`src/rtl/keypad_scanner.sv`:
```
`default_nettype none
// ============================================================================
// Module   : keypad_scanner
// Brief    : 5x4 matrix keypad scanner with frame-based debouncing. Drives one
//            active-low row at a time, samples the synchronised active-low
//            columns, reduces each 5-row frame to (hit, lowest code) and
//            debounces that result into a stable keycode / ready level.
// Revision : 1.0 - initial release
// ============================================================================
module keypad_scanner #(
    parameter int SCAN_DIV = 50000,
    parameter int DEBOUNCE = 4
) (
    input  logic       clk,
    input  logic       rst,
    input  logic [3:0] col,
    output logic [4:0] row,
    output logic [4:0] keycode,
    output logic       ready,
    output logic       pressed
);

    localparam int DIV_W = $clog2(SCAN_DIV);
    localparam int CNT_W = $clog2(DEBOUNCE + 1);

    localparam logic [DIV_W-1:0] DIV_LAST   = DIV_W'(SCAN_DIV - 1);
    localparam logic [CNT_W-1:0] DEB_TARGET = CNT_W'(DEBOUNCE);
    localparam logic [CNT_W-1:0] CNT_ONE    = CNT_W'(1);
    localparam logic [2:0]       LAST_ROW   = 3'd4;

    localparam logic [1:0] ST_IDLE        = 2'd0;
    localparam logic [1:0] ST_PRESS_CHK   = 2'd1;
    localparam logic [1:0] ST_HELD        = 2'd2;
    localparam logic [1:0] ST_RELEASE_CHK = 2'd3;

    // Column synchroniser
    logic [3:0]       col_meta;
    logic [3:0]       col_sync;

    // Scan timing
    logic [DIV_W-1:0] dwell;
    logic [2:0]       row_idx;
    logic             sample_now;

    // Per-sample decode of the current row
    logic             col_hit;
    logic [1:0]       col_sel;
    logic [4:0]       row_code;

    // Frame accumulation and the registered per-frame result
    logic             acc_hit;
    logic [4:0]       acc_code;
    logic             frame_valid;
    logic             frame_hit;
    logic [4:0]       frame_code;

    // Debounce state
    logic [1:0]       state;
    logic [CNT_W-1:0] cnt;
    logic [CNT_W-1:0] cnt_inc;
    logic [4:0]       cand;
    logic             key_match;

    // Two-flop synchroniser for the asynchronous column inputs
    always_ff @(posedge clk) begin
        if (rst) begin
            col_meta <= 4'b1111;
            col_sync <= 4'b1111;
        end else begin
            col_meta <= col;
            col_sync <= col_meta;
        end
    end

    assign sample_now = (dwell == DIV_LAST);

    // Dwell counter and row rotation; the row moves on the cycle after its sample
    always_ff @(posedge clk) begin
        if (rst) begin
            dwell   <= '0;
            row_idx <= 3'd0;
            row     <= 5'b11110;
        end else if (sample_now) begin
            dwell <= '0;
            row   <= {row[3:0], row[4]};
            if (row_idx == LAST_ROW) begin
                row_idx <= 3'd0;
            end else begin
                row_idx <= row_idx + 3'd1;
            end
        end else begin
            dwell <= dwell + DIV_W'(1);
        end
    end

    // Lowest active column of the current row, combined with the row index
    always_comb begin
        col_hit = ~(&col_sync);
        col_sel = 2'd0;
        if (!col_sync[0]) begin
            col_sel = 2'd0;
        end else if (!col_sync[1]) begin
            col_sel = 2'd1;
        end else if (!col_sync[2]) begin
            col_sel = 2'd2;
        end else if (!col_sync[3]) begin
            col_sel = 2'd3;
        end
    end

    // row_index*4 + col_index is simply the concatenation of the two indices
    assign row_code = {row_idx, col_sel};

    // Frame accumulator: rows are scanned in ascending order, so the first hit
    // of a frame is automatically the lowest code in it
    always_ff @(posedge clk) begin
        if (rst) begin
            acc_hit     <= 1'b0;
            acc_code    <= 5'd0;
            frame_valid <= 1'b0;
            frame_hit   <= 1'b0;
            frame_code  <= 5'd0;
        end else begin
            frame_valid <= 1'b0;
            if (sample_now) begin
                if (row_idx == LAST_ROW) begin
                    frame_valid <= 1'b1;
                    frame_hit   <= acc_hit | col_hit;
                    frame_code  <= acc_hit ? acc_code : row_code;
                    acc_hit     <= 1'b0;
                    acc_code    <= 5'd0;
                end else if (!acc_hit && col_hit) begin
                    acc_hit  <= 1'b1;
                    acc_code <= row_code;
                end
            end
        end
    end

    assign cnt_inc   = cnt + CNT_ONE;
    assign key_match = frame_hit && (frame_code == keycode);

    // Debounce FSM, advanced once per completed frame
    always_ff @(posedge clk) begin
        if (rst) begin
            state   <= ST_IDLE;
            cnt     <= '0;
            cand    <= 5'd0;
            keycode <= 5'd0;
            ready   <= 1'b0;
            pressed <= 1'b0;
        end else begin
            pressed <= 1'b0;
            if (frame_valid) begin
                case (state)
                    ST_IDLE: begin
                        if (frame_hit) begin
                            if (DEBOUNCE == 1) begin
                                keycode <= frame_code;
                                ready   <= 1'b1;
                                pressed <= 1'b1;
                                state   <= ST_HELD;
                            end else begin
                                cand  <= frame_code;
                                cnt   <= CNT_ONE;
                                state <= ST_PRESS_CHK;
                            end
                        end
                    end
                    ST_PRESS_CHK: begin
                        if (frame_hit && (frame_code == cand)) begin
                            if (cnt_inc == DEB_TARGET) begin
                                keycode <= cand;
                                ready   <= 1'b1;
                                pressed <= 1'b1;
                                state   <= ST_HELD;
                            end else begin
                                cnt <= cnt_inc;
                            end
                        end else if (frame_hit) begin
                            cand <= frame_code;
                            cnt  <= CNT_ONE;
                        end else begin
                            state <= ST_IDLE;
                        end
                    end
                    ST_HELD: begin
                        // A different key while held is treated as a release
                        if (!key_match) begin
                            if (DEBOUNCE == 1) begin
                                ready <= 1'b0;
                                state <= ST_IDLE;
                            end else begin
                                cnt   <= CNT_ONE;
                                state <= ST_RELEASE_CHK;
                            end
                        end
                    end
                    ST_RELEASE_CHK: begin
                        if (key_match) begin
                            state <= ST_HELD;
                        end else if (cnt_inc == DEB_TARGET) begin
                            ready <= 1'b0;
                            state <= ST_IDLE;
                        end else begin
                            cnt <= cnt_inc;
                        end
                    end
                    default: begin
                        state <= ST_IDLE;
                    end
                endcase
            end
        end
    end

endmodule
`default_nettype wire

```
`config.mk`:
```
export PLATFORM = ihp-sg13g2
export DESIGN_NAME = keypad_scanner
export DESIGN_NICKNAME = d
export VERILOG_FILES = /design/src/rtl/keypad_scanner.sv
export SDC_FILE = /design/constraint.sdc
export NUM_CORES = 1
export LEC_CHECK = 0
export BUFFER_PORTS_ARGS = -buffer_cell sg13g2_buf_2
export CAP_MARGIN = 25
export CORE_UTILIZATION = 40
export CTS_BUF_LIST = sg13g2_buf_16
export CTS_CLUSTER_DIAMETER = 100
export DETAILED_ROUTE_END_ITERATION = 12
export SLEW_MARGIN = 20
export SYNTH_ARGS = -nofsm -noshare
export SYNTH_HDL_FRONTEND = slang
export SYNTH_SLANG_ARGS = --single-unit
export TNS_END_PERCENT = 10
```
`constraint.sdc`:
```
create_clock -name clk -period 3.3 [get_ports clk]
set_input_delay 0.33 -clock clk [delete_from_list [all_inputs] [get_ports clk]]
set_output_delay 0.33 -clock clk [all_outputs]
set_load 0.01 [all_outputs]
```
==> impl_metrics.py, run 1 <==
metrics = {
    "yosys": {
        "synth_comb_area_leader": "simple AND/OR/NAND/NOR gates",
        "synth-compound-area-share": 0.08316,
        "synth_area_leaders": "dfrbpq_1, a21oi_1, xnor2_1",
        "muxShareOfSynthArea": 0.003300,
        "ys_ff_latch": 62,
        "syn_avg_cell_area_um2": 17.29,
        "synth.distinct_cells": 31,
        "yosys.area_share.xor_xnor": 0.07129,
        "synth_area_um2": 5498,
        "synth-simple-area-share": 0.2558,
        "syn_inst": 318,
        "yosysTopAreaCell": "dfrbpq_1",
        "synth_top_area_frac": 0.5525,
        "yosysWarnings": 1,
        "ys_seq_area_frac": 0.5525,
    },
    "job": {
        "maxCapViolations": 0,
    },
    "clocking": {
        "cts.reportedPaths.clkPinSlew_ns": 0.02,
        "cts_tree": "built",
        "htree_levels": 4,
        "hold_buffers": 0,
        "cts_inserted_buffers": 17,
        "post-cts-setup-buffers": 0,
        "clock-sinks": 62,
        "cts_resized": 0,
        "cts_root_buffer": "buf_16",
        "clk_latency_ns": 0.21,
        "cts_max_path_buffers": 2,
    },
    "sta": {
        "finalHoldViolCount": 0,
        "setup_viol": 0,
        "tightest_slew_ns": 0.4148,
        "whs_ns": 0.2762,
        "period_minus_slack_ns": 1.454,
        "slew_viol_final": 0,
        "max_clock_freq_mhz": 687.7,
        "rsz0062_at_grt": "false",
        "fin_setup_tns_ns": 0,
        "clock_skew_ns": 0.005539,
        "drv_fanout": 1,
        "slew_headroom": 0.8346,
        "finalCritPeriodShare": 0.4406,
    },
    "global_routing": {
        "antenna_found_initial": 0,
        "overflow": 0,
        "grtUsageTotal": 0.05047,
        "grt_pass1_wl_um": 13460,
        "grt_max_degree": 17,
        "grt_pass1_vias": 2338,
    },
    "drt": {
        "detail_route.wirelength.metal2_um": 4341,
        "vias": 2221,
        "wl_metal4_um": 88,
        "dr_wl_metal3_um": 3457,
        "routed_wl_um": 7888,
        "drt-vias-per-instance": 5.352,
        "wire_per_inst_um": 19.01,
        "drc": 0,
        "first_iter_violations": 70,
        "first_pass_iters": 4,
        "drt.antenna.violating_nets": 0,
    },
    "pwr": {
        "ir_drop_v": 0.002093,
        "leakagePower_nw": 435.9,
        "power_density_nw_per_um2": 299.0,
    },
    "worst_setup_path": {
        "start_kind": "flop",
        "reg2reg_depth": 6,
        "worst_ep_arrival_time_ns": 1.54,
        "end_kind": "flop",
        "required_ns": 3.39,
        "cp_max_fo": 8,
        "critical_path_class": "reg2reg",
    },
    "final_layout": {
        "nNetsFinal": 421,
        "area_delta_synth_final_pct": 24.95,
        "antenna_cells": 0,
        "drive_gt1_frac": 0.09398,
    },
    "floorplan": {
        "num_io_pins": 18,
        "n_tap_cell": 0,
        "design.core.area_um2": 13230,
        "fp.dieW_um": 152.2,
        "rows": 30,
        "initial_core_util": 0.4156,
        "dieHeight_um": 152.2,
        "dieArea_um2": 23180,
    },
    "place": {
        "portBuffers": 17,
        "place.gp.congestion": 0.4676,
        "hpwl_um": 5879,
    },
    "min_path": {
        "hp-class": "reg2reg",
        "hold_depth": 2,
    },
    "run_status": {
        "violations": "fanout limit",
        "run_status": "complete, but fails checks",
    },
}
-- worst paths after layout --
kind                      start    endpoint  slack, ns
setup / recovery  frame_code[4]  keycode[3]       1.85
hold / removal           cnt[2]      cnt[2]       0.28
setup reg to reg  frame_code[4]  keycode[3]       1.85
hold reg to reg          cnt[2]      cnt[2]       0.28
-- cell usage in the layout, fill, tap and decap left out --
cell type and count:
nor3_1 7, a221oi_1 3, nor2_1 28, xor2_1 11, xnor2_1 16, nand4_1 10, nor4_1 5, nand2b_2 1
buf_2 17, or3_1 1, o21ai_1 16, nand3b_1 7, and2_1 9, inv_1 19, and3_1 2, or4_1 5
nand2b_1 11, nand2_1 27, nand2_2 1, nand3_1 19, and4_1 2, nor4_2 1, tiehi 62, dfrbpq_1 62
a22oi_1 1, nor3_2 2, or2_1 13, a21o_1 1, buf_16 17, a21oi_1 27, buf_1 11, mux2_1 1
-- layer usage --
metal   share of wire  track usage  vias to the layer above
Metal1              -            -                     1264
Metal2           0.55       0.1308                      932
Metal3           0.44      0.07761                       25
Metal4          0.011            0                        0
Metal5              0            0                        -
-- critical path: stages (launching register included) --
cell	delay, ns
dfrbpq_1	0.22
xnor2_1	0.11
nand4_1	0.32
nor4_2	0.31
buf_1	0.21
nand2b_1	0.10
a21oi_1	0.06
-- sequential cells by signal, summed over array words and instances, names as in the netlist --
| signal | flops |
|---|---|
| cnt | 3 |
| dwell | 16 |
| pressed | 1 |
| frame_valid | 1 |
| keycode | 5 |
| state | 2 |
| acc_code | 5 |
| cand | 5 |
| acc_hit | 1 |
| frame_hit | 1 |
| row | 5 |
| ready | 1 |
| row_idx | 3 |
| col_sync | 4 |
| col_meta | 4 |
| frame_code | 5 |
-- Yosys cell counts, drive strengths merged --
master,n
a21o,1
a21oi,27
a221oi,3
a22oi,1
and2,9
and3,2
and4,2
buf,11
dfrbpq,62
inv,17
mux2,1
nand2,28
nand2b,12
nand3,19
nand3b,7
nand4,10
nor2,28
nor3,9
nor4,6
o21ai,16
or2,13
or3,1
or4,5
tiehi,1
xnor2,16
xor2,11
-- cell families after synthesis --
kind of cell / count (synthesis)
AOI/OAI and AO/OA: 48
muxes: 1
other: 1
xor gates and xnor gates: 27
and+or+nand+nor: 151
buffers and inverters: 28
DFF: 62
-- final cells by class --
| cell class | count | area (um^2) |
|---|---|---|
| Tie cell | 62 | 450.0 |
| Multi-Input combinational cell | 227 | 2273 |
| Sequential cell | 62 | 3037 |
| Clock buffer | 17 | 771.1 |
| Fill cell | 736 | 6358 |
| Clock inverter | 2 | 10.89 |
| Timing Repair Buffer | 28 | 234.1 |
| Inverter | 17 | 92.53 |
-- power by group --
group	internal, W	total, W	switching [W]
clock	0.000743	0.00101	0.000268
combinational	0.00000807	0.0000286	0.0000205
sequential	0.00101	0.00101	0.00000322
total	0.00176	0.00205	0.000292
-- per-stage QoR --
step | power, W | setup slack, ns | cells | instance area [um^2] | util
floorplan | 0.001042 | 2.097 | 379 | 5940 | -
global placement | 0.001049 | 1.881 | 396 | 6087 | 0.4602
detailed placement | 0.001049 | 1.871 | 396 | 6087 | 0.4602
CTS | 0.002071 | 1.862 | 415 | 6869 | 0.5193
global route | 0.002112 | 1.735 | 415 | 6869 | 0.5193
finish | 0.002054 | 1.846 | 415 | 6869 | 0.5193
No activity file was read; power rests on OpenSTA's default activity.
==> inputs of run 2 (changes only) <==
==> constraint.sdc (replaced) <==
create_clock -name clk -period 1.2 [get_ports clk]
set_input_delay 0.12 -clock clk [delete_from_list [all_inputs] [get_ports clk]]
set_output_delay 0.12 -clock clk [all_outputs]
set_load 0.01 [all_outputs]
==> run 2 against run 1 <==
  * Critical path type unchanged
  * The flow still finishes with violations (fanout limit)
  * Clock-buffer cell count unchanged
  * Register-to-register slack worse by 1.8 ns
  * Critical endpoint is now keycode[2]
  * Combinational power rose to 3.1 times the previous value
  * Sequential power rose to 2.8 times the previous value
==> impl_metrics.py, run 2 (synthesized netlist as in run 1, its figures left out) <==
metrics = {
    "global_routing": {
        "grtUsageTotal": 0.05311,
        "overflow": 0,
        "grt_util_metal2": 0.1341,
        "antenna_found_initial": 0,
        "grtUsagemetal3": 0.08430,
        "gr-usage-metal4": 0,
        "grt_pass1_vias": 2543,
        "gr-max-usage-layer": "Metal2",
        "grt_max_degree": 17,
        "grt_pass1_wl_um": 14410,
    },
    "drt": {
        "drt.antenna.violating_nets": 0,
        "vias": 2470,
        "drc": 0,
        "wire_per_inst_um": 18.37,
        "routed_wl_um": 8506,
        "first_pass_iters": 4,
        "drt-vias-per-instance": 5.335,
        "first_iter_violations": 116,
    },
    "sta": {
        "setup_viol": 0,
        "drv_fanout": 1,
        "period_minus_slack_ns": 1.174,
        "slew_headroom": 0.9093,
        "tightest_slew_ns": 0.2274,
        "whs_ns": 0.07614,
        "clock_skew_ns": 0.001946,
        "max_clock_freq_mhz": 851.5,
        "rsz0062_at_grt": "true",
        "slew_viol_final": 0,
        "finalHoldViolCount": 0,
        "finalCritPeriodShare": 0.9786,
    },
    "worst_setup_path": {
        "max_stage_delay_ns": 0.21,
        "worst_ep_arrival_time_ns": 1.26,
        "cp_cell_sequence": "xor2_1, or2_1, buf_1, nor4_2, buf_2, nand2b_1, a21oi_1",
        "end_kind": "flop",
        "start_kind": "flop",
        "cp_slowest_cell": "dfrbpq_2",
        "required_ns": 1.29,
        "cp_max_fo": 8,
        "critical_path_class": "reg2reg",
    },
    "final_layout": {
        "nNetsFinal": 469,
        "multiInputGateArea_um2": 2290,
        "fillers": 745,
        "seqCellArea_um2": 3048,
        "layout_commonest_cell": "tiehi",
        "final_cell_mix": "tiehi, dfrbpq_1, buf_1, buf_2, nor2_1",
        "antenna_cells": 0,
        "area_delta_synth_final_pct": 33.07,
        "final_area_um2": 7316,
        "largest_reg_flops": 16,
        "drive_gt1_frac": 0.1404,
        "top_register": "dwell",
        "fin_cells": 463,
        "fin_util": 0.5531,
    },
    "clocking": {
        "cts_root_buffer": "buf_16",
        "htree_levels": 4,
        "clock-sinks": 62,
        "cts.reportedPaths.clkPinSlew_ns": 0.02,
        "cts_inserted_buffers": 17,
        "clk_latency_ns": 0.21,
        "cts_max_path_buffers": 2,
        "cts_tree": "built",
    },
    "pwr": {
        "ir_drop_v": 0.01670,
        "power_w": 0.005644,
        "power_density_nw_per_um2": 771.4,
        "leakagePower_nw": 408.8,
    },
    "place": {
        "dpl_cell_area_um2": 6416,
        "hpwl_um": 6467,
        "portBuffers": 17,
        "place.gp.congestion": 0.4623,
        "dp.cells": 436,
    },
    "run_status": {
        "run_status": "complete, but fails checks",
        "violations": "fanout limit",
    },
    "job": {
        "maxCapViolations": 0,
    },
    "floorplan": {
        "dieArea_um2": 23180,
        "rows": 30,
        "num_io_pins": 18,
        "fp.dieW_um": 152.2,
        "n_tap_cell": 0,
        "initial_core_util": 0.4156,
        "dieHeight_um": 152.2,
        "design.core.area_um2": 13230,
    },
    "min_path": {
        "hp-class": "in2reg",
    },
}
-- run 2: cell types whose count changed in the layout (fill, tap and decap cells not counted), sizes merged --
cell  change
buf      +48
-- run 2: power by group --
| group | internal (W) | switching (W) |
|---|---|---|
| Combinational | 0.0000267 | 0.0000611 |
| Clock | 0.00204 | 0.000726 |
| Sequential | 0.00278 | 0.00000603 |
| Total | 0.00485 | 0.000793 |
-- run 2: path summary, 6_finish.rpt --
check                start          end  slack (ns)  depth (start not counted)
min reg2reg    col_meta[0]  col_sync[0]        0.28                          1
max reg2reg  frame_code[0]   keycode[2]        0.03                          7
min                 col[2]  col_meta[2]        0.08                          2
max          frame_code[0]   keycode[2]        0.03                          7
-- run 2: layout make-up --
type,instances,area share
Sequential cell,62,0.4167
Timing Repair Buffer,76,0.08904
Inverter,17,0.01290
Multi-Input combinational cell,227,0.3130
Tie cell,62,0.06151
Clock inverter,2,0.001488
Clock buffer,17,0.1054
-- run 2: per-layer routing --
| metal | part of all wire | vias to the layer above | wire, um |
|---|---|---|---|
| Metal5 | 0 | - | 0 |
| Metal2 | 0.54 | 1051 | 4594 |
| Metal4 | 0.032 | 0 | 272 |
| Metal1 | - | 1368 | - |
| Metal3 | 0.43 | 51 | 3640 |
-- run 2: worst max-delay path: cells and delay by family, from the launching register on --
kind            cells  cell delay, ns
simple gates        3            0.41
buf+inv             2            0.24
flops               1            0.21
xor+xnor            1            0.12
compound gates      1            0.06
-- run 2: per-stage QoR --
| stage | setup slack (ns) | setup TNS (ns) |
|---|---|---|
| CTS | 0.003995 | 0 |
| floorplan | 0.002790 | 0 |
| global placement | 0.007991 | 0 |
| global route | -0.03739 | -0.2064 |
| detailed placement | -0.05308 | -0.09060 |
| finish | 0.02564 | 0 |
-- run 2: repair_timing --
item | in CTS | in global routing
pin swaps | 1 | 14
setup endpoints to repair | 3 | 41
resized for setup | 1 | 18
setup buffers | 1 | 7
hold endpoints to repair | 0 | 0
hold buffers | 0 | 0
==> inputs of run 3 (changes only) <==
--- a/config.mk
+++ b/config.mk
@@ -7,6 +7,7 @@
 export LEC_CHECK = 0
 export BUFFER_PORTS_ARGS = -buffer_cell sg13g2_buf_2
 export CAP_MARGIN = 25
+export CORE_ASPECT_RATIO = 1.2
 export CORE_UTILIZATION = 40
 export CTS_BUF_LIST = sg13g2_buf_16
 export CTS_CLUSTER_DIAMETER = 100
==> run 3 against run 2 <==
  * The flow still finishes with violations (fanout limit)
  * Sequential cell count is the same
  * Hold slack lost 0.00078 ns
  * Die area grew 0.15%
  * Largest power group unchanged
==> impl_metrics.py, run 3 (synthesized netlist as in run 1, its figures left out) <==
metrics = {
    "floorplan": {
        "initial_core_util": 0.4136,
        "rows": 33,
        "dieArea_um2": 23210,
        "num_io_pins": 18,
        "dieHeight_um": 163.4,
        "design.core.area_um2": 13290,
        "n_tap_cell": 0,
        "fp.dieW_um": 142.0,
    },
    "drt": {
        "first_pass_iters": 4,
        "first_iter_violations": 166,
        "routed_wl_um": 8526,
        "drc": 0,
        "vias": 2403,
        "drt.antenna.violating_nets": 0,
        "drt-vias-per-instance": 5.213,
        "wire_per_inst_um": 18.49,
    },
    "worst_setup_path": {
        "end_kind": "flop",
        "timing.rr.end": "acc_code[3]",
        "reg2reg_depth": 7,
        "start_kind": "flop",
        "worst_ep_arrival_time_ns": 1.27,
        "critical_path_class": "reg2reg",
        "crit_path_end": "acc_code[3]",
        "reg2reg_setup_slack_ns": 0.009,
        "cp_max_fo": 4,
        "timing.critical_path.from": "dwell[5]",
        "required_ns": 1.28,
        "r2r-start": "dwell[5]",
    },
    "final_layout": {
        "area_delta_synth_final_pct": 32.41,
        "top_register": "dwell",
        "final_cell_mix": "tiehi, dfrbpq_1, buf_1, buf_2, nor2_1",
        "layout_commonest_cell": "tiehi",
        "antenna_cells": 0,
        "drive_gt1_frac": 0.1302,
        "fin_util": 0.5476,
        "final_area_um2": 7279,
        "nNetsFinal": 467,
        "fillers": 729,
        "largest_reg_flops": 16,
    },
    "global_routing": {
        "grt_pass1_wl_um": 13720,
        "grtUsageTotal": 0.05427,
        "grt_max_degree": 17,
        "antenna_found_initial": 0,
        "overflow": 0,
        "grt_pass1_vias": 2309,
    },
    "run_status": {
        "run_status": "complete, but fails checks",
        "violations": "fanout limit",
    },
    "sta": {
        "period_minus_slack_ns": 1.191,
        "finalHoldViolCount": 0,
        "rsz0062_at_grt": "true",
        "clock_skew_ns": 0.009252,
        "tightest_slew_ns": 0.2728,
        "finalCritPeriodShare": 0.9924,
        "whs_ns": 0.07536,
        "fin_setup_tns_ns": 0,
        "slew_headroom": 0.8912,
        "max_clock_freq_mhz": 839.7,
        "drv_fanout": 1,
        "setup_viol": 0,
        "slew_viol_final": 0,
    },
    "clocking": {
        "clk_latency_ns": 0.21,
        "hold_buffers": 0,
        "clock-sinks": 62,
        "cts_root_buffer": "buf_16",
        "cts.reportedPaths.clkPinSlew_ns": 0.02,
        "cts_max_path_buffers": 2,
        "htree_levels": 4,
        "cts_tree": "built",
        "cts_inserted_buffers": 17,
    },
    "place": {
        "place.gp.congestion": 0.4652,
        "hpwl_um": 6364,
        "dpl_cell_area_um2": 6327,
        "portBuffers": 17,
    },
    "pwr": {
        "leakagePower_nw": 417.4,
        "ir_drop_v": 0.009823,
        "power_density_nw_per_um2": 774.6,
    },
    "min_path": {
        "hp-class": "in2reg",
    },
    "job": {
        "maxCapViolations": 0,
    },
}
run 3: layout make-up:
type / instances / area (um^2) / area share
Inverter: 17 / 92.53 / 0.01271
Clock inverter: 2 / 10.89 / 0.001496
Tie cell: 62 / 450.0 / 0.06181
Sequential cell: 62 / 3045 / 0.4182
Clock buffer: 17 / 771.1 / 0.1059
Multi-Input combinational cell: 227 / 2297 / 0.3156
Timing Repair Buffer: 74 / 613.3 / 0.08425
run 3: power breakdown:
| group | total, W | switching, W | internal [W] |
|---|---|---|---|
| sequential | 0.00279 | 0.00000652 | 0.00278 |
| combinational | 0.0000891 | 0.0000627 | 0.0000263 |
| clock | 0.00276 | 0.000720 | 0.00204 |
| total | 0.00564 | 0.000789 | 0.00485 |
run 3: what timing repair did:
action / in CTS / in global routing
pin swaps: 0 / 18
cloned: 0 / 0
setup buffers: 0 / 14
gates resized for setup: 2 / 15
setup endpoints to repair: 4 / 38
run 3: how the worst min path moves through the flow:
| stage | startpoint | end | slack (ns) | cells after the start |
|---|---|---|---|---|
| finish | col[3] | col_meta[3] | 0.08 | 2 |
| floorplan | col[0] | col_meta[0] | 0.23 | 1 |
| detailed placement | col_meta[0] | col_sync[0] | 0.27 | 1 |
| global placement | col_meta[1] | col_sync[1] | 0.27 | 1 |
| global route | col[3] | col_meta[3] | 0.06 | 2 |
| CTS | col[3] | col_meta[3] | 0.06 | 2 |
run 3: critical path, stage by stage (launching register included):
cell	delay, ns
dfrbpq_2	0.18
or2_1	0.11
or4_1	0.24
buf_1	0.10
or4_1	0.24
buf_4	0.10
nand2_1	0.04
a21oi_1	0.06
run 3: metal layers:
layer   wire length (um)  vias up  global-route usage  share of wire
Metal4               242        2                   0          0.028
Metal3              3063       48             0.07282           0.36
Metal1                 -     1369                   -              -
Metal5                 2        -                   0        0.00023
Metal2              5217      984              0.1534           0.61
run 3: stage by stage:
step,total power [W],std cells,setup slack [ns]
final,0.005639,461,0.009072
after global routing,0.005795,461,-0.07334
after CTS,0.005684,447,-0.01447
after detailed placement,0.002892,428,-0.03747
after global placement,0.002890,428,-0.02273
after floorplan,0.002864,379,0.002790
